<file path="config.mk">
export PLATFORM = asap7
export DESIGN_NAME = pcileech_sysctl
export DESIGN_NICKNAME = d
export VERILOG_FILES = /design/src/rtl/pcileech_sysctl.sv
export SDC_FILE = /design/constraint.sdc
export NUM_CORES = 1
export LEC_CHECK = 0
export ABC_AREA = 1
export BUFFER_PORTS_ARGS = -buffer_cell BUFx2_ASAP7_75t_R
export CAP_MARGIN = 15
export CORE_MARGIN = 2
export CORE_UTILIZATION = 54
export CORNER = TC
export CTS_CLUSTER_DIAMETER = 40
export DETAILED_ROUTE_END_ITERATION = 8
export PLACE_DENSITY = 0.78
export SYNTH_ARGS = -nofsm -noshare
export SYNTH_HDL_FRONTEND = slang
export SYNTH_SLANG_ARGS = --single-unit
</file>
<file path="constraint.sdc">
# times in ps, capacitances in fF
create_clock -name clk -period 270 [get_ports clk]
set_clock_uncertainty 10 [all_clocks]
set_input_delay 13.5 -clock clk [delete_from_list [all_inputs] [get_ports clk]]
set_output_delay 13.5 -clock clk [all_outputs]
set_load 2 [all_outputs]
</file>
<file path="src/rtl/pcileech_sysctl.sv">
// -----------------------------------------------------------------------------
// pcileech_sysctl
//
// Board housekeeping shared by every PCILeech FPGA top level:
//   - power-on / requested reset stretching (rst_out is the design-wide reset),
//   - free-running 64-bit cycle counter,
//   - button synchronisation and (optional) debounce, with per-button reset,
//   - LED drivers with off / on / heartbeat / activity modes.
//
// Build option:
//   PCILEECH_SYSCTL_DEBOUNCE_EN  defined   -> per-button debounce counters;
//                                  undefined -> btn_out is the 2-flop
//                                               synchronised raw input.
//
// Ports:
//   clk          in   system clock (100 MHz), sole clock domain
//   rst          in   synchronous active-high reset request
//   btn_in       in   raw asynchronous button pads, active-high
//   led_mode     in   2 bits per LED: 00 off, 01 on, 10 heartbeat, 11 activity
//   led_act      in   per-LED activity pulse
//   led_invert   in   global LED polarity invert
//   btn_out      out  debounced (or synchronised) button level
//   rst_out      out  stretched system reset, active-high, registered
//   tickcount64  out  free-running cycle count
//   led          out  registered LED drive
//
// Power-up values come from register declarations (FPGA configuration
// values): rst_out high, counters zero, LEDs all on.
// -----------------------------------------------------------------------------
module pcileech_sysctl #(
    parameter int                         PARAM_LED_COUNT     = 3,
    parameter int                         PARAM_BTN_COUNT     = 2,
    parameter logic [PARAM_BTN_COUNT-1:0] PARAM_BTN_RST_MASK  = 2'b10,
    parameter int                         PARAM_RST_CYCLES    = 64,
    parameter int                         PARAM_DEBOUNCE_BITS = 16,
    parameter int                         PARAM_BLINK_BIT     = 26,
    parameter int                         PARAM_STRETCH_BITS  = 22
) (
    input  logic                         clk,
    input  logic                         rst,
    input  logic [PARAM_BTN_COUNT-1:0]   btn_in,
    input  logic [2*PARAM_LED_COUNT-1:0] led_mode,
    input  logic [PARAM_LED_COUNT-1:0]   led_act,
    input  logic                         led_invert,
    output logic [PARAM_BTN_COUNT-1:0]   btn_out,
    output logic                         rst_out,
    output logic [63:0]                  tickcount64,
    output logic [PARAM_LED_COUNT-1:0]   led
);

    localparam int RCNT_W = $clog2(PARAM_RST_CYCLES + 1);
    localparam logic [RCNT_W-1:0] RCNT_MAX  = RCNT_W'(PARAM_RST_CYCLES);
    localparam logic [RCNT_W-1:0] RCNT_ONE  = RCNT_W'(1'b1);
    localparam logic [RCNT_W-1:0] RCNT_ZERO = {RCNT_W{1'b0}};

    localparam logic [PARAM_STRETCH_BITS-1:0] SCNT_FULL = {PARAM_STRETCH_BITS{1'b1}};
    localparam logic [PARAM_STRETCH_BITS-1:0] SCNT_ONE  = PARAM_STRETCH_BITS'(1'b1);
    localparam logic [PARAM_STRETCH_BITS-1:0] SCNT_ZERO = {PARAM_STRETCH_BITS{1'b0}};

    // Registered state with power-up values.
    logic [RCNT_W-1:0]             rcnt_r    = RCNT_ZERO;
    logic                          rst_out_r = 1'b1;
    logic [63:0]                   tick_r    = 64'd0;
    logic [PARAM_BTN_COUNT-1:0]    sync1_r   = {PARAM_BTN_COUNT{1'b0}};
    logic [PARAM_BTN_COUNT-1:0]    btn_out_r = {PARAM_BTN_COUNT{1'b0}};
    logic [PARAM_STRETCH_BITS-1:0] scnt_r [PARAM_LED_COUNT] = '{default: SCNT_ZERO};
    logic [PARAM_LED_COUNT-1:0]    led_r     = {PARAM_LED_COUNT{1'b1}};

    // Combinational helpers.
    logic                       req_s;
    logic [RCNT_W-1:0]          rcnt_next_s;
    logic [PARAM_LED_COUNT-1:0] led_f_s;
    logic [PARAM_LED_COUNT-1:0] led_next_s;

    // ------------------------------------------------------------------
    // Reset stretching
    // ------------------------------------------------------------------

    // Merge external and button reset requests; next stretch count saturates.
    always_comb begin
        req_s = rst | (|(btn_out_r & PARAM_BTN_RST_MASK));
        if (req_s) begin
            rcnt_next_s = RCNT_ZERO;
        end else if (rcnt_r >= RCNT_MAX) begin
            rcnt_next_s = RCNT_MAX;
        end else begin
            rcnt_next_s = rcnt_r + RCNT_ONE;
        end
    end

    // Stretch counter and registered reset output; a new request mid-stretch
    // restarts the count while rst_out stays high, so no glitch is possible.
    always_ff @(posedge clk) begin
        rcnt_r    <= rcnt_next_s;
        rst_out_r <= req_s | (rcnt_next_s < RCNT_MAX);
    end

    // ------------------------------------------------------------------
    // Tick counter
    // ------------------------------------------------------------------

    // Free-running cycle counter; only the external request clears it so that
    // a button reset does not disturb timestamps.
    always_ff @(posedge clk) begin
        if (rst) begin
            tick_r <= 64'd0;
        end else begin
            tick_r <= tick_r + 64'd1;
        end
    end

    // ------------------------------------------------------------------
    // Buttons (never reset: the button itself may be the reset source)
    // ------------------------------------------------------------------
`ifdef PCILEECH_SYSCTL_DEBOUNCE_EN
    localparam int DB_W = PARAM_DEBOUNCE_BITS;
    localparam logic [DB_W-1:0] DCNT_FULL = {DB_W{1'b1}};
    localparam logic [DB_W-1:0] DCNT_ONE  = DB_W'(1'b1);
    localparam logic [DB_W-1:0] DCNT_ZERO = {DB_W{1'b0}};

    logic [PARAM_BTN_COUNT-1:0] sync2_r = {PARAM_BTN_COUNT{1'b0}};
    logic [DB_W-1:0]            dcnt_r [PARAM_BTN_COUNT] = '{default: DCNT_ZERO};

    // Two-flop synchroniser for the asynchronous pads.
    always_ff @(posedge clk) begin
        sync1_r <= btn_in;
        sync2_r <= sync1_r;
    end

    // Debounce: count cycles the synced level differs from btn_out; accept the
    // new level once the counter has been all-ones, any reversion restarts.
    always_ff @(posedge clk) begin
        for (int b = 0; b < PARAM_BTN_COUNT; b++) begin
            if (sync2_r[b] == btn_out_r[b]) begin
                dcnt_r[b] <= DCNT_ZERO;
            end else if (dcnt_r[b] == DCNT_FULL) begin
                btn_out_r[b] <= sync2_r[b];
                dcnt_r[b]    <= DCNT_ZERO;
            end else begin
                dcnt_r[b] <= dcnt_r[b] + DCNT_ONE;
            end
        end
    end
`else
    // Debounce width has no role without the debounce counters.
    logic [31:0] unused_debounce_bits_s;
    assign unused_debounce_bits_s = 32'(PARAM_DEBOUNCE_BITS);

    // Two-flop synchroniser; the second flop is the button output itself.
    always_ff @(posedge clk) begin
        sync1_r   <= btn_in;
        btn_out_r <= sync1_r;
    end
`endif

    // ------------------------------------------------------------------
    // LEDs
    // ------------------------------------------------------------------

    // Activity stretch counters: reload on a pulse, otherwise run down to zero.
    always_ff @(posedge clk) begin
        for (int i = 0; i < PARAM_LED_COUNT; i++) begin
            if (rst) begin
                scnt_r[i] <= SCNT_ZERO;
            end else if (led_act[i]) begin
                scnt_r[i] <= SCNT_FULL;
            end else if (scnt_r[i] != SCNT_ZERO) begin
                scnt_r[i] <= scnt_r[i] - SCNT_ONE;
            end else begin
                scnt_r[i] <= SCNT_ZERO;
            end
        end
    end

    // Per-channel lamp function selected by mode, then global polarity.
    always_comb begin
        led_f_s = {PARAM_LED_COUNT{1'b0}};
        for (int i = 0; i < PARAM_LED_COUNT; i++) begin
            case (led_mode[2*i +: 2])
                2'b00:   led_f_s[i] = 1'b0;
                2'b01:   led_f_s[i] = 1'b1;
                2'b10:   led_f_s[i] = tick_r[PARAM_BLINK_BIT];
                2'b11:   led_f_s[i] = (scnt_r[i] != SCNT_ZERO);
                default: led_f_s[i] = 1'b0;
            endcase
        end
        led_next_s = led_f_s ^ {PARAM_LED_COUNT{led_invert}};
    end

    // LED register; all lamps lit during reset regardless of polarity.
    always_ff @(posedge clk) begin
        if (rst_out_r) begin
            led_r <= {PARAM_LED_COUNT{1'b1}};
        end else begin
            led_r <= led_next_s;
        end
    end

    assign btn_out     = btn_out_r;
    assign rst_out     = rst_out_r;
    assign tickcount64 = tick_r;
    assign led         = led_r;

endmodule

</file>
<file path="asap7_excerpts/config.mk">
# Excerpt of asap7/config.mk
# The design's config.mk overrides what is set with ?=.
export DONT_USE_CELLS          = *x1p*_ASAP7* *xp*_ASAP7*
export DONT_USE_CELLS          += SDF* ICG*
export PLACE_DENSITY ?= 0.60
export MIN_ROUTING_LAYER       ?= M2
export MIN_CLK_ROUTING_LAYER   ?= M4
export MAX_ROUTING_LAYER       ?= M7
</file>
<file path="asap7_excerpts/tech.lef">
# Excerpt of asap7/lef/asap7_tech_1x_201209.lef
LAYER M1
  TYPE ROUTING ;
  DIRECTION VERTICAL ;
  PITCH 0.036 ;
  WIDTH 0.018 ;
END M1
LAYER M2
  TYPE ROUTING ;
  DIRECTION HORIZONTAL ;
  WIDTH 0.018 ;
  PITCH 0.045 0.036 ;
END M2
LAYER M3
  TYPE ROUTING ;
  DIRECTION VERTICAL ;
  PITCH 0.036 ;
  WIDTH 0.018 ;
END M3
LAYER M4
  TYPE ROUTING ;
  DIRECTION HORIZONTAL ;
  PITCH 0.048 ;
  WIDTH 0.024 ;
END M4
LAYER M5
  TYPE ROUTING ;
  DIRECTION VERTICAL ;
  PITCH 0.048 ;
  WIDTH 0.024 ;
END M5
LAYER M6
  TYPE ROUTING ;
  DIRECTION HORIZONTAL ;
  PITCH 0.064 ;
  WIDTH 0.032 ;
END M6
LAYER M7
  TYPE ROUTING ;
  DIRECTION VERTICAL ;
  PITCH 0.064 ;
  WIDTH 0.032 ;
  TYPE ROUTING ;
  DIRECTION VERTICAL ;
END M7
# Excerpt of asap7/lef/asap7sc7p5t_28_R_1x_220121a.lef
SITE asap7sc7p5t
  CLASS CORE ;
  SIZE 0.054 BY 0.270 ;
END asap7sc7p5t
</file>
<file path="asap7_excerpts/setRC.tcl">
# Excerpt of asap7/setRC.tcl
# Resistance in kohm and capacitance in fF, per um of wire. Final timing uses extracted values instead.
set_layer_rc -layer M2 -resistance 4.62311E-02 -capacitance 1.84542E-01
set_layer_rc -layer M3 -resistance 3.63251E-02 -capacitance 1.53955E-01
set_layer_rc -layer M4 -resistance 2.03083E-02 -capacitance 1.89434E-01
set_layer_rc -layer M5 -resistance 1.93005E-02 -capacitance 1.71593E-01
set_layer_rc -layer M6 -resistance 1.18619E-02 -capacitance 1.76146E-01
set_layer_rc -layer M7 -resistance 1.25311E-02 -capacitance 1.47030E-01
set_wire_rc -signal -resistance 3.23151E-02 -capacitance 1.73323E-01
set_wire_rc -clock -resistance 5.13971E-02 -capacitance 1.44549E-01
</file>
<file path="asap7_excerpts/cells.lib">
/* An excerpt, not the whole library; the values are those that the flow read. Cells: for some kinds
   of gate, the type with the most instances after synthesis of the first run. Some cells of the
   worst setup path after layout of the first run are included. Delay tables are given for some arcs
   of that path. Further tables are examples, with their first few index points only. All files have
   the units and conditions of the first. Other cells, attributes and tables are omitted. */
/* asap7/lib/NLDM/asap7sc7p5t_SEQ_RVT_TT_nldm_220123.lib */
library (asap7sc7p5t_SEQ_RVT_TT_nldm_220123) {
  delay_model : table_lookup;
  capacitive_load_unit (1,ff);
  leakage_power_unit : "1pW";
  time_unit : "1ps";
  voltage_unit : "1V";
  nom_temperature : 25;
  nom_voltage : 0.7;
  operating_conditions (PVT_0P7V_25C) {
    process : 1;
    temperature : 25;
    voltage : 0.7;
  }
  power_lut_template (passive_power_template_7x1) {
    variable_1 : input_transition_time;
  }
  cell (DFFHQNx1_ASAP7_75t_R) {
    area : 0.2916;
    leakage_power () {
      value : 229.737;
    }
    pin (QN) {
      direction : output;
      function : "IQN";
    }
    pin (CLK) {
      direction : input;
      capacitance : 0.474736;
      internal_power () {
        when : "(!D * !QN)";
        fall_power (passive_power_template_7x1) {
          index_1 ("5, 10");
          values ( \
            "0.573837, 0.570405" \
          );
        }
      }
    }
    pin (D) {
      direction : input;
      capacitance : 0.558822;
    }
    ff (IQN,IQNN) {
      clocked_on : "CLK";
      next_state : "!D";
    }
  }
}
/* asap7/lib/NLDM/asap7sc7p5t_SIMPLE_RVT_TT_nldm_211120.lib.gz */
library (asap7sc7p5t_SIMPLE_RVT_TT_nldm_211120) {
  lu_table_template (delay_template_7x7_x1) {
    variable_1 : input_net_transition;
    variable_2 : total_output_net_capacitance;
  }
  power_lut_template (power_template_7x7_x1) {
    variable_1 : input_transition_time;
    variable_2 : total_output_net_capacitance;
  }
  cell (NAND2x1_ASAP7_75t_R) {
    area : 0.08748;
    leakage_power () {
      value : 91.2355;
    }
    pin (Y) {
      direction : output;
      function : "(!A) + (!B)";
    }
    pin (A) {
      direction : input;
      capacitance : 0.990183;
    }
    pin (B) {
      direction : input;
      capacitance : 0.990331;
    }
  }
  cell (NAND2x2_ASAP7_75t_R) {
    area : 0.1458;
    pin (Y) {
      direction : output;
      function : "(!A) + (!B)";
      timing () {
        related_pin : "A";
        timing_sense : negative_unate;
        timing_type : combinational;
        cell_rise (delay_template_7x7_x1) {
          index_1 ("5, 10, 20, 40, 80, 160, 320");
          index_2 ("1.44, 2.88, 5.76, 11.52, 23.04, 46.08, 92.16");
          values ( \
            "10.308, 13.3441, 19.0595, 30.568, 53.4593, 99.1586, 190.513", \
            "12.0015, 14.9962, 20.89, 32.3737, 55.2773, 100.898, 192.259", \
            "15.6461, 18.69, 24.5359, 36.0475, 58.9927, 104.532, 195.885", \
            "21.1904, 25.2834, 32.0861, 43.7188, 66.3631, 112.205, 203.298", \
            "28.903, 34.6813, 43.8463, 58.3173, 81.7271, 126.992, 217.873", \
            "40.2223, 47.9293, 60.3941, 80.5302, 110.895, 157.637, 248.58", \
            "56.9282, 67.1518, 84.3181, 111.403, 153.341, 214.891, 310.729" \
          );
        }
      }
    }
    pin (A) {
      direction : input;
      capacitance : 1.92205;
    }
    pin (B) {
      direction : input;
      capacitance : 2.03952;
    }
  }
  cell (NOR2x1_ASAP7_75t_R) {
    area : 0.08748;
    leakage_power () {
      value : 82.0628;
    }
    pin (Y) {
      direction : output;
      function : "(!A * !B)";
      internal_power () {
        related_pin : "B";
        rise_power (power_template_7x7_x1) {
          index_1 ("5, 10");
          index_2 ("0.72, 1.44, 2.88");
          values ( \
            "0.228081, 0.232551, 0.235763", \
            "0.22085, 0.227728, 0.229636" \
          );
        }
      }
    }
    pin (A) {
      direction : input;
      capacitance : 1.00136;
    }
    pin (B) {
      direction : input;
      capacitance : 1.01718;
    }
  }
  cell (NOR2x2_ASAP7_75t_R) {
    area : 0.1458;
    pin (Y) {
      direction : output;
      function : "(!A * !B)";
      timing () {
        related_pin : "B";
        timing_sense : negative_unate;
        timing_type : combinational;
        cell_fall (delay_template_7x7_x1) {
          index_1 ("5, 10, 20, 40, 80, 160, 320");
          index_2 ("1.44, 2.88, 5.76, 11.52, 23.04, 46.08, 92.16");
          values ( \
            "7.57852, 10.0167, 14.8267, 24.2517, 43.0262, 80.4816, 155.398", \
            "9.17407, 11.6296, 16.5004, 25.9813, 44.7766, 82.1907, 157.094", \
            "11.8038, 14.945, 20.0166, 29.4381, 48.2054, 85.619, 160.568", \
            "15.4181, 19.7415, 26.3428, 36.6075, 55.2911, 92.6431, 167.442", \
            "20.3562, 26.1443, 35.2838, 48.8873, 69.9344, 107.437, 181.927", \
            "27.1927, 35.0518, 47.4939, 66.1956, 94.2054, 136.107, 210.979", \
            "36.7279, 47.3142, 63.9741, 89.743, 127.333, 184.934, 269.099" \
          );
        }
      }
    }
    pin (A) {
      direction : input;
      capacitance : 1.93079;
    }
    pin (B) {
      direction : input;
      capacitance : 2.05083;
    }
  }
}
</file>
# == Cells and area after synthesis of the first run, for the excerpt's cell types ==
# synth_cells_by_type
cell,count,area_um2
NOR2x1,169,14.784
NAND2x1,151,13.209
DFFHQNx1,145,42.282
NAND2x2,15,2.187
NOR2x2,14,2.041
types not in the excerpt (22),504,46.175
total,998,120.679

# == Slew, load and delay along the final worst setup path of the first run ==
# With extracted wires. A load is pins plus wire; the timer also models wire resistance, so a delay can differ from the table's value at that load.
# layout_path_start
kind,flip-flop to flip-flop
launch_clk_at_ps,83.1
# layout_arcs
cell,arc,edges,wire_delay_in_ps,input_transition_ps,fanout,load_fF,cell_delay_ps,out_arrival_ps
DFFHQNx1,CLK -> QN,rise -> rise,0.0,15.7,2,1.84,57.5,140.6
NOR2x1,A -> Y,rise -> fall,0.1,28.5,2,3.00,24.4,165.2
NAND2x2,B -> Y,fall -> rise,0.3,28.9,7,8.30,30.5,196.0
NOR2x2,B -> Y,rise -> fall,1.8,45.8,3,4.01,23.3,221.1
NAND2x2,B -> Y,fall -> rise,0.4,25.7,4,6.94,26.8,248.3
NOR2x2,B -> Y,rise -> fall,1.0,39.5,5,6.80,27.6,276.9
NAND2x2,A -> Y,fall -> rise,1.2,37.2,4,4.43,27.7,305.8
OA21x2,A2 -> Y,rise -> rise,0.5,31.9,1,1.25,27.7,334.1
NOR2x1,B -> Y,rise -> fall,0.1,12.0,1,0.82,9.9,344.1
# layout_capture
arrival_ps,344.2
required_time_ps,334.8
slack_ps,-9.4

==> flow_metrics.tcl, run 1 <==
set metrics [dict create \
    start_kind "register" \
    fmax_ghz 3.579 \
    worstSetupPathType "register to register" \
    htree_levels 4 \
    hold_viol 0 \
    ys_ff_latch 145 \
    slew_headroom_pct 61.59 \
    grt_max_degree 43 \
    synth-seq-area-share_pct 35.04 \
    insertion_delay_ps 85 \
    design.core.area_um2 216.5 \
    drtPass1Iterations 4 \
    drive_above_1_share_pct 35.58 \
    die_width_um 18.95 \
    setup_viol 13 \
    worstPathMaxFanout 7 \
    peakVddDrop_mv 5.689 \
    start_util_pct 55.74 \
    arrival_ps 344 \
    p_per_area_mw_per_mm2 10790 \
    via_per_inst 6.183 \
    drt_iter0_drc 71 \
    r2r_slack_ps -9 \
    endpoint_kind "register" \
    violations "negative setup slack" \
    drv_slew 0 \
    period_needed_ps 279.4 \
    portBuffers 83 \
    cts_buffers 17 \
    final_area_um2 151.1 \
    required_ps 335 \
    globalplace.congestion 0.5666 \
    io_pins 84 \
    num_antenna_cells 0 \
    clock_sinks 145 \
    rows 54 \
    die_area_um2 359.1 \
    synth_cells 998 \
    setup_slack_ps -9.397 \
    cts_tree "built" \
    yosysWarnings 1 \
    ant_nets 0 \
    leakagePower_nw 138.1 \
    grt.overflow.total 0 \
    post-route-period-util_pct 103.5 \
    track_usage_pct 7.889 \
    fin_nets 1277 \
    worst_slew_pin_slew_ps 122.9 \
    clkSlewWorstSetupHoldPaths_ps 17 \
    route.detailed.drc 0 \
    syn_avg_cell_area_um2 0.1209 \
    vias 8557 \
    wl_per_cell_um 1.701 \
    fillers 1109 \
    areaGrowthSynthToFinish_pct 25.24 \
    synth_fp_nets 1012 \
    dp_slack_ps -9.762 \
    place_area_um2 138.4 \
    cts-root-buf "BUFx4" \
    cts.path.max_buffers 2 \
    status "finished, violations left" \
    synth_area_um2 120.7 \
    synth_cell_type_count 27 \
    min_path_type "input port to register" \
    dp_hpwl_mm 1.804 \
    grt_pass1_vias 8234 \
    die_h_um 18.95 \
    rsz0062_at_grt "yes" \
    grt_pass1_wl_mm 3.817 \
    drt-total-wl_mm 2.354 \
    drv_cap 0 \
]
## cell families after synthesis
logic type / Yosys count / share of synthesized area [%]
buf+inv: 163 / 6.597
compound gates: 164 / 14.38
xor+xnor: 47 / 6.246
flops: 145 / 35.04
simple gates: 479 / 37.74
## power by group
group	leakage (nW)	total [mW]	switching, mW	internal, mW
registers	32.5	0.700	0.0275	0.673
clock network	8.86	0.693	0.265	0.428
logic	96.8	0.238	0.115	0.123
total	138	1.63	0.407	1.22
## routing by layer
metal,track usage (%),routed length [um],vias to the layer above
M2,17.71,944,4546
M1,-,-,3635
M3,16.96,1208,322
M6,0,0,0
M7,0,0,-
M4,2.038,168,54
M5,1.279,33,0
## flip-flops by register name, indices dropped and copies added, names as in the netlist
name         count
scnt_r          66
rst_out          1
btn_out          2
led              3
tickcount64     64
rcnt_r           7
sync1_r          2
## worst paths after layout
kind | end | start | cells after the start
max | tickcount64[51] | tickcount64[2] | 8
max reg2reg | tickcount64[51] | tickcount64[2] | 8
min | scnt_r[2][18] | rst | 6
min reg2reg | btn_out[0] | sync1_r[0] | 1
## Yosys cell counts
cell type	count	area share [%]
BUFx6f	1	0.12
AND3x1	47	3.4
BUFx12f	1	0.22
AOI21x1	42	4.1
AND2x2	37	2.7
INVx1	142	5.1
NOR3x2	2	0.48
NOR2x1	169	12
NAND3x1	13	1.7
OR3x1	10	0.72
DFFHQNx1	145	35
BUFx3	1	0.072
XNOR2x2	12	1.6
AO31x2	1	0.19
AO21x1	58	4.2
INVx2	4	0.19
OR4x1	6	0.51
NOR2x2	14	1.7
NAND2x1	151	11
OA21x2	14	1.2
OAI21x1	49	4.7
NOR3x1	6	0.80
BUFx2	14	0.85
XOR2x2	35	4.7
AND4x1	5	0.42
OR2x2	4	0.29
NAND2x2	15	1.8
## stage by stage
stage | std cells | power (mW) | hold WS (ps) | util (%) | setup TNS (ps)
floorplan | 998 | 0.8930 | -7.106 | - | -278.5
finish | 1384 | 1.631 | 1.320 | 69.80 | -48.09
global route | 1384 | 1.668 | 0.1963 | 69.80 | -268.2
detailed placement | 1281 | 0.9382 | 9.376 | 63.91 | -86.25
global placement | 1281 | 0.9353 | 9.125 | 63.91 | -12.14
CTS | 1359 | 1.628 | 0.01749 | 68.49 | -11.63
## critical path, stage by stage, from the launching register on
cell	delay [ps]
DFFHQNx1	58
NOR2x1	24
NAND2x2	30
NOR2x2	23
NAND2x2	27
NOR2x2	28
NAND2x2	28
OA21x2	28
NOR2x1	10
## area by class of cell
cell class	count	area, um^2	area share [%]
clock buffers	25	5.351	3.540
clock inverters	7	0.6561	0.4341
inverters	146	6.503	4.303
multi-input cells	690	71.50	47.31
flip-flops and latches	145	42.28	27.98
well taps	108	3.149	2.084
repair buffers	263	21.70	14.35
## layout by cell type (no fill, tap or decap), types with 3 or more instances in the layout
master	count
AND2x2	36
AND3x1	47
AND4x1	5
AO21x1	58
AOI21x1	42
BUFx10	19
BUFx2	126
BUFx24	3
BUFx3	131
BUFx6f	6
DFFHQNx1	145
INVx1	139
INVx2	6
INVx3	4
NAND2x1	142
NAND2x2	24
NAND3x1	13
NOR2x1	161
NOR2x2	22
NOR3x1	6
OA21x2	14
OAI21x1	49
OR2x2	4
OR3x1	9
OR4x1	6
XNOR2x2	12
XOR2x2	35
## repair_timing
item | in CTS | in global routing
hold endpoints to repair | 127 | 0
resized for setup | 8 | 15
pin swaps | 6 | 32
setup buffers | 5 | 25
gates cloned | 0 | 0
hold buffers | 41 | 0
endpoints found under the setup margin | 43 | 66
No activity file was read; power rests on OpenSTA's default activity.
==> run 2: changes to the inputs <==
--- a/config.mk
+++ b/config.mk
@@ -9,3 +9,3 @@
 export BUFFER_PORTS_ARGS = -buffer_cell BUFx2_ASAP7_75t_R
-export CAP_MARGIN = 15
+export CAP_MARGIN = 25
 export CORE_MARGIN = 2
@@ -15,2 +15,3 @@
 export DETAILED_ROUTE_END_ITERATION = 8
+export HOLD_SLACK_MARGIN = 2.0
 export PLACE_DENSITY = 0.78
==> constraint.sdc (replaced) <==
# times in ps, capacitances in fF
create_clock -name clk -period 270 [get_ports clk]
set_clock_uncertainty 10 [all_clocks]
set_input_delay 67.5 -clock clk [delete_from_list [all_inputs] [get_ports clk]]
set_output_delay 67.5 -clock clk [all_outputs]
set_load 2 [all_outputs]
==> run 2 against run 1 <==
The flow still finishes with violations (negative setup slack). Wire length up 11%. Power is 1.8% higher. Sequential share of layout area shrank 1.5 points. Critical path depth unchanged. Critical endpoint unchanged.
==> flow_metrics.tcl, run 2 (synthesis gave the netlist of run 1 again) <==
set metrics [dict create \
    violations "negative setup slack" \
    p_sw_mw 0.4085 \
    dp.cells 1284 \
    cts_buffers 17 \
    via_per_inst 6.269 \
    min_to "sync1_r[0]" \
    total_power_mw 1.660 \
    drv_cap 0 \
    route.detailed.drc 0 \
    combPwrFrac_pct 13.7 \
    cts-root-buf "BUFx4" \
    drt_iter0_drc 175 \
    ant_nets 0 \
    track_usage_pct 8.320 \
    dp_slack_ps -6.540 \
    worstSetupPathType "register to register" \
    fin_nets 1322 \
    final_area_um2 159.7 \
    hold_viol 0 \
    period_needed_ps 283.3 \
    htree_levels 4 \
    endpoint_kind "register" \
    portBuffers 83 \
    drtPass1Iterations 4 \
    required_ps 337 \
    grt.overflow.total 0 \
    die_area_um2 359.1 \
    setup_viol 43 \
    clock_sinks 145 \
    num_antenna_cells 0 \
    vias 8958 \
    start_util_pct 55.74 \
    post-route-period-util_pct 104.9 \
    seqPwrFrac_pct 42.2 \
    r2r_slack_ps -13 \
    fmax_ghz 3.529 \
    fin_setup_tns_ps -249.9 \
    rsz0062_at_grt "yes" \
    min_path_type "input port to register" \
    grt_max_degree 34 \
    drive_above_1_share_pct 41.33 \
    whs_path_depth 3 \
    final_cell_mix "BUFx3, NOR2x1, DFFHQNx1, NAND2x1, INVx1" \
    die_width_um 18.95 \
    leakagePower_nw 165.5 \
    arrival_ps 350 \
    clkPwrFrac_pct 44.1 \
    p_per_area_mw_per_mm2 10390 \
    dp_hpwl_mm 1.843 \
    insertion_delay_ps 85 \
    whs_ps 9.583 \
    cts.path.max_buffers 2 \
    peakVddDrop_mv 5.278 \
    reg2reg_from "tickcount64[1]" \
    layout_commonest_cell "BUFx3" \
    swShare_pct 24.61 \
    worstPathMaxFanout 7 \
    grt_pass1_wl_mm 4.013 \
    design.core.area_um2 216.5 \
    worstRegToRegCells 8 \
    drt-total-wl_mm 2.608 \
    fillers 969 \
    die_h_um 18.95 \
    clkSlewWorstSetupHoldPaths_ps 17 \
    p_int_mw 1.251 \
    cts_tree "built" \
    final_util_pct 73.77 \
    wl_per_cell_um 1.825 \
    hp-start "btn_in[0]" \
    rows 54 \
    regMostFlops "scnt_r" \
    slew_headroom_pct 78.95 \
    areaGrowthSynthToFinish_pct 32.35 \
    place_area_um2 138.8 \
    largest_reg_flops 66 \
    worst_slew_pin_slew_ps 67.37 \
    r2r-end "tickcount64[51]" \
    setup_slack_ps -13.33 \
    globalplace.congestion 0.5700 \
    io_pins 84 \
    grt_pass1_vias 8613 \
    fin_cells 1429 \
    drv_slew 0 \
    status "finished, violations left" \
    start_kind "register" \
]
## run 2: cell count changes in the layout (fill, tap and decap cells not counted), moves of 3 or more
cell,previous run,this run
BUFx2,126,44
BUFx3,131,222
BUFx6f,6,43
INVx1,139,95
INVx2,6,44
INVx3,4,9
NOR2x1,161,158
NOR2x2,22,25
## run 2: worst max-delay path by stage
stage                               start         endpoint  cells after the start
after floorplan              scnt_r[2][0]    scnt_r[2][10]                      8
after global placement     tickcount64[2]  tickcount64[53]                      9
after detailed placement  tickcount64[15]  tickcount64[47]                      8
after CTS                  tickcount64[1]  tickcount64[47]                      8
after global routing       tickcount64[0]  tickcount64[51]                      8
final                      tickcount64[1]  tickcount64[51]                      8
## run 2: final cells by class
| type | instances | area, um^2 | area share, % |
|---|---|---|---|
| clock buffers | 26 | 5.788 | 3.624 |
| inverters | 146 | 7.232 | 4.528 |
| well taps | 108 | 3.149 | 1.972 |
| flip-flops and latches | 145 | 42.28 | 26.47 |
| clock inverters | 6 | 0.5686 | 0.3560 |
| multi-input cells | 690 | 71.75 | 44.92 |
| repair buffers | 308 | 28.96 | 18.13 |
## run 2: power groups by stage
| stage | logic, mW | clock network (mW) | registers, mW |
|---|---|---|---|
| 5_1_grt | 0.238 | 0.755 | 0.702 |
| 3_3_place_gp | 0.217 | 0 | 0.720 |
| 3_5_place_dp | 0.219 | 0 | 0.720 |
| 6_report | 0.228 | 0.732 | 0.701 |
| 2_1_floorplan | 0.169 | 0 | 0.724 |
| 4_1_cts | 0.223 | 0.733 | 0.702 |
## run 2: metal layers
metal,global-route usage [%],wire length [um],up-vias
M7,0,0,-
M6,0,0,0
M5,1.510,45,0
M4,2.135,209,60
M3,18.00,1387,410
M2,18.43,965,4764
M1,-,-,3724
## run 2: what timing repair did
item / CTS / global route
setup buffers: 70 / 40
hold endpoints to repair: 2 / 0
hold buffers: 4 / 0
setup endpoints to repair: 91 / 114
pin swaps: 29 / 36
resized for setup: 88 / 64
## run 2: worst max-delay path, stage by stage (launching register included)
cell and delay, ps:
DFFHQNx1 66, NOR2x2 20, NAND2x2 29, NOR2x2 24
NAND2x2 28, NOR2x2 28, NAND2x2 27, OA21x2 28
NOR2x1 9
==> run 3: changes to the inputs <==
SKIP_LAST_GASP = 1   (was default)
==> run 3 against run 2 <==
The run still ends with negative setup slack unresolved. Cell count about the same. Via count increased by 1.1%. Highest routed layer unchanged. Cell area about the same. Global-route usage is essentially flat. Non-clock buffer count is 1 lower. Register-to-register slack worse by 2 ps. Clock-buffer cell count unchanged. Worst hold slack lost 0.17 ps. Flip-flop and latch count is the same. Die area is the same. Wire length is 0.15% lower. Combinational power barely moved.
==> flow_metrics.tcl, run 3 (synthesis gave the netlist of run 1 again) <==
set metrics [dict create \
    status "finished, violations left" \
    violations "negative setup slack" \
    hold_viol 0 \
    fmax_ghz 3.509 \
    globalplace.congestion 0.5700 \
    design.core.area_um2 216.5 \
    peakVddDrop_mv 4.978 \
    cts_buffers 17 \
    grt_pass1_wl_mm 3.995 \
    slew_headroom_pct 78.05 \
    setup_viol 45 \
    swShare_pct 24.57 \
    fillers 982 \
    p_per_area_mw_per_mm2 10400 \
    drt_iter0_drc 132 \
    portBuffers 83 \
    drv_slew 0 \
    worstPathMaxFanout 7 \
    wl_per_cell_um 1.824 \
    areaGrowthSynthToFinish_pct 32.25 \
    rsz0062_at_grt "yes" \
    start_kind "register" \
    start_util_pct 55.74 \
    via_per_inst 6.344 \
    cts-root-buf "BUFx4" \
    min_path_type "input port to register" \
    track_usage_pct 8.280 \
    dp_hpwl_mm 1.843 \
    vias 9059 \
    setup_slack_ps -14.99 \
    die_width_um 18.95 \
    fin_nets 1321 \
    leakagePower_nw 165.0 \
    drt-total-wl_mm 2.604 \
    worst_slew_pin_slew_ps 70.23 \
    seqPwrFrac_pct 42.2 \
    whs_ps 9.410 \
    ant_nets 0 \
    p_int_mw 1.251 \
    grt_pass1_vias 8602 \
    rows 54 \
    required_ps 337 \
    cts.path.max_buffers 2 \
    grt.overflow.total 0 \
    grt_max_degree 34 \
    combPwrFrac_pct 13.7 \
    clkPwrFrac_pct 44.1 \
    cts_tree "built" \
    regMostFlops "scnt_r" \
    endpoint_kind "register" \
    num_antenna_cells 0 \
    route.detailed.drc 0 \
    layout_commonest_cell "BUFx3" \
    period_needed_ps 285.0 \
    insertion_delay_ps 84 \
    clock_sinks 145 \
    die_area_um2 359.1 \
    largest_reg_flops 66 \
    clkSlewWorstSetupHoldPaths_ps 17 \
    die_h_um 18.95 \
    drtPass1Iterations 3 \
    htree_levels 4 \
    final_cell_mix "BUFx3, NOR2x1, DFFHQNx1, NAND2x1, INVx1" \
    post-route-period-util_pct 105.6 \
    arrival_ps 352 \
    worstSetupPathType "register to register" \
    io_pins 84 \
    final_util_pct 73.71 \
    p_sw_mw 0.4077 \
    drv_cap 0 \
    drive_above_1_share_pct 41.29 \
    whs_path_depth 3 \
    worstRegToRegCells 9 \
]
==> run 3: stage by stage <==
| stage | TNS, ps | worst slack [ps] | cells | cell area (um^2) | power, mW |
|---|---|---|---|---|---|
| CTS | -246.2 | -13.89 | 1389 | 153.9 | 1.658 |
| floorplan | -278.5 | -14.55 | 998 | 120.8 | 0.8930 |
| finish | -267.1 | -14.99 | 1428 | 159.6 | 1.659 |
| detailed placement | -42.22 | -6.540 | 1284 | 138.8 | 0.9395 |
| global placement | -8.705 | -3.191 | 1284 | 138.8 | 0.9367 |
| global route | -863.8 | -23.98 | 1428 | 159.6 | 1.696 |
==> run 3: power groups by stage <==
stage                     sequential (mW)  clock [mW]  combinational [mW]
after floorplan                     0.724           0               0.169
after global placement              0.720           0               0.217
after detailed placement            0.720           0               0.219
after CTS                           0.702       0.733               0.223
after global routing                0.702       0.756               0.238
final                               0.701       0.731               0.227
==> run 3: metal layers <==
layer | vias to the layer above | track usage, % | wire (um)
M4 | 59 | 2.103 | 211
M5 | 0 | 1.510 | 46
M1 | 3722 | - | -
M6 | 0 | 0 | 0
M2 | 4838 | 18.45 | 964
M7 | - | 0 | 0
M3 | 440 | 17.82 | 1381
==> run 3: timing repair <==
action | in CTS | in global routing
hold buffers | 4 | 0
setup buffers | 70 | 39
pin swaps | 26 | 32
endpoints found under the setup margin | 91 | 114
hold endpoints to repair | 2 | 0
gates resized for setup | 86 | 63
==> run 3: critical path, cell delays in order, from the launching register on <==
cell,delay [ps]
DFFHQNx1,66
NOR2x2,20
NAND2x2,30
NOR2x1,29
NAND2x1,28
NOR2x2,20
NAND2x2,22
INVx2,17
AOI21x1,17
NOR2x1,14
==> run 3: path summary, 6_finish.rpt <==
path	endpoint	startpoint	slack, ps
worst max-delay path	tickcount64[54]	tickcount64[1]	-15
worst min-delay path	sync1_r[0]	btn_in[0]	9
worst max register to register	tickcount64[54]	tickcount64[1]	-15
worst min register to register	btn_out[1]	sync1_r[1]	30
==> run 3: layout make-up <==
cell class                      count  area [um^2]  share of cell area (%)
Inverter                          146        7.203                   4.513
Clock inverter                      6       0.5686                  0.3563
Multi-Input combinational cell    690        71.81                   44.99
Clock buffer                       26        5.788                   3.627
Tap cell                          108        3.149                   1.973
Sequential cell                   145        42.28                   26.49
Timing Repair Buffer              307        28.80                   18.04
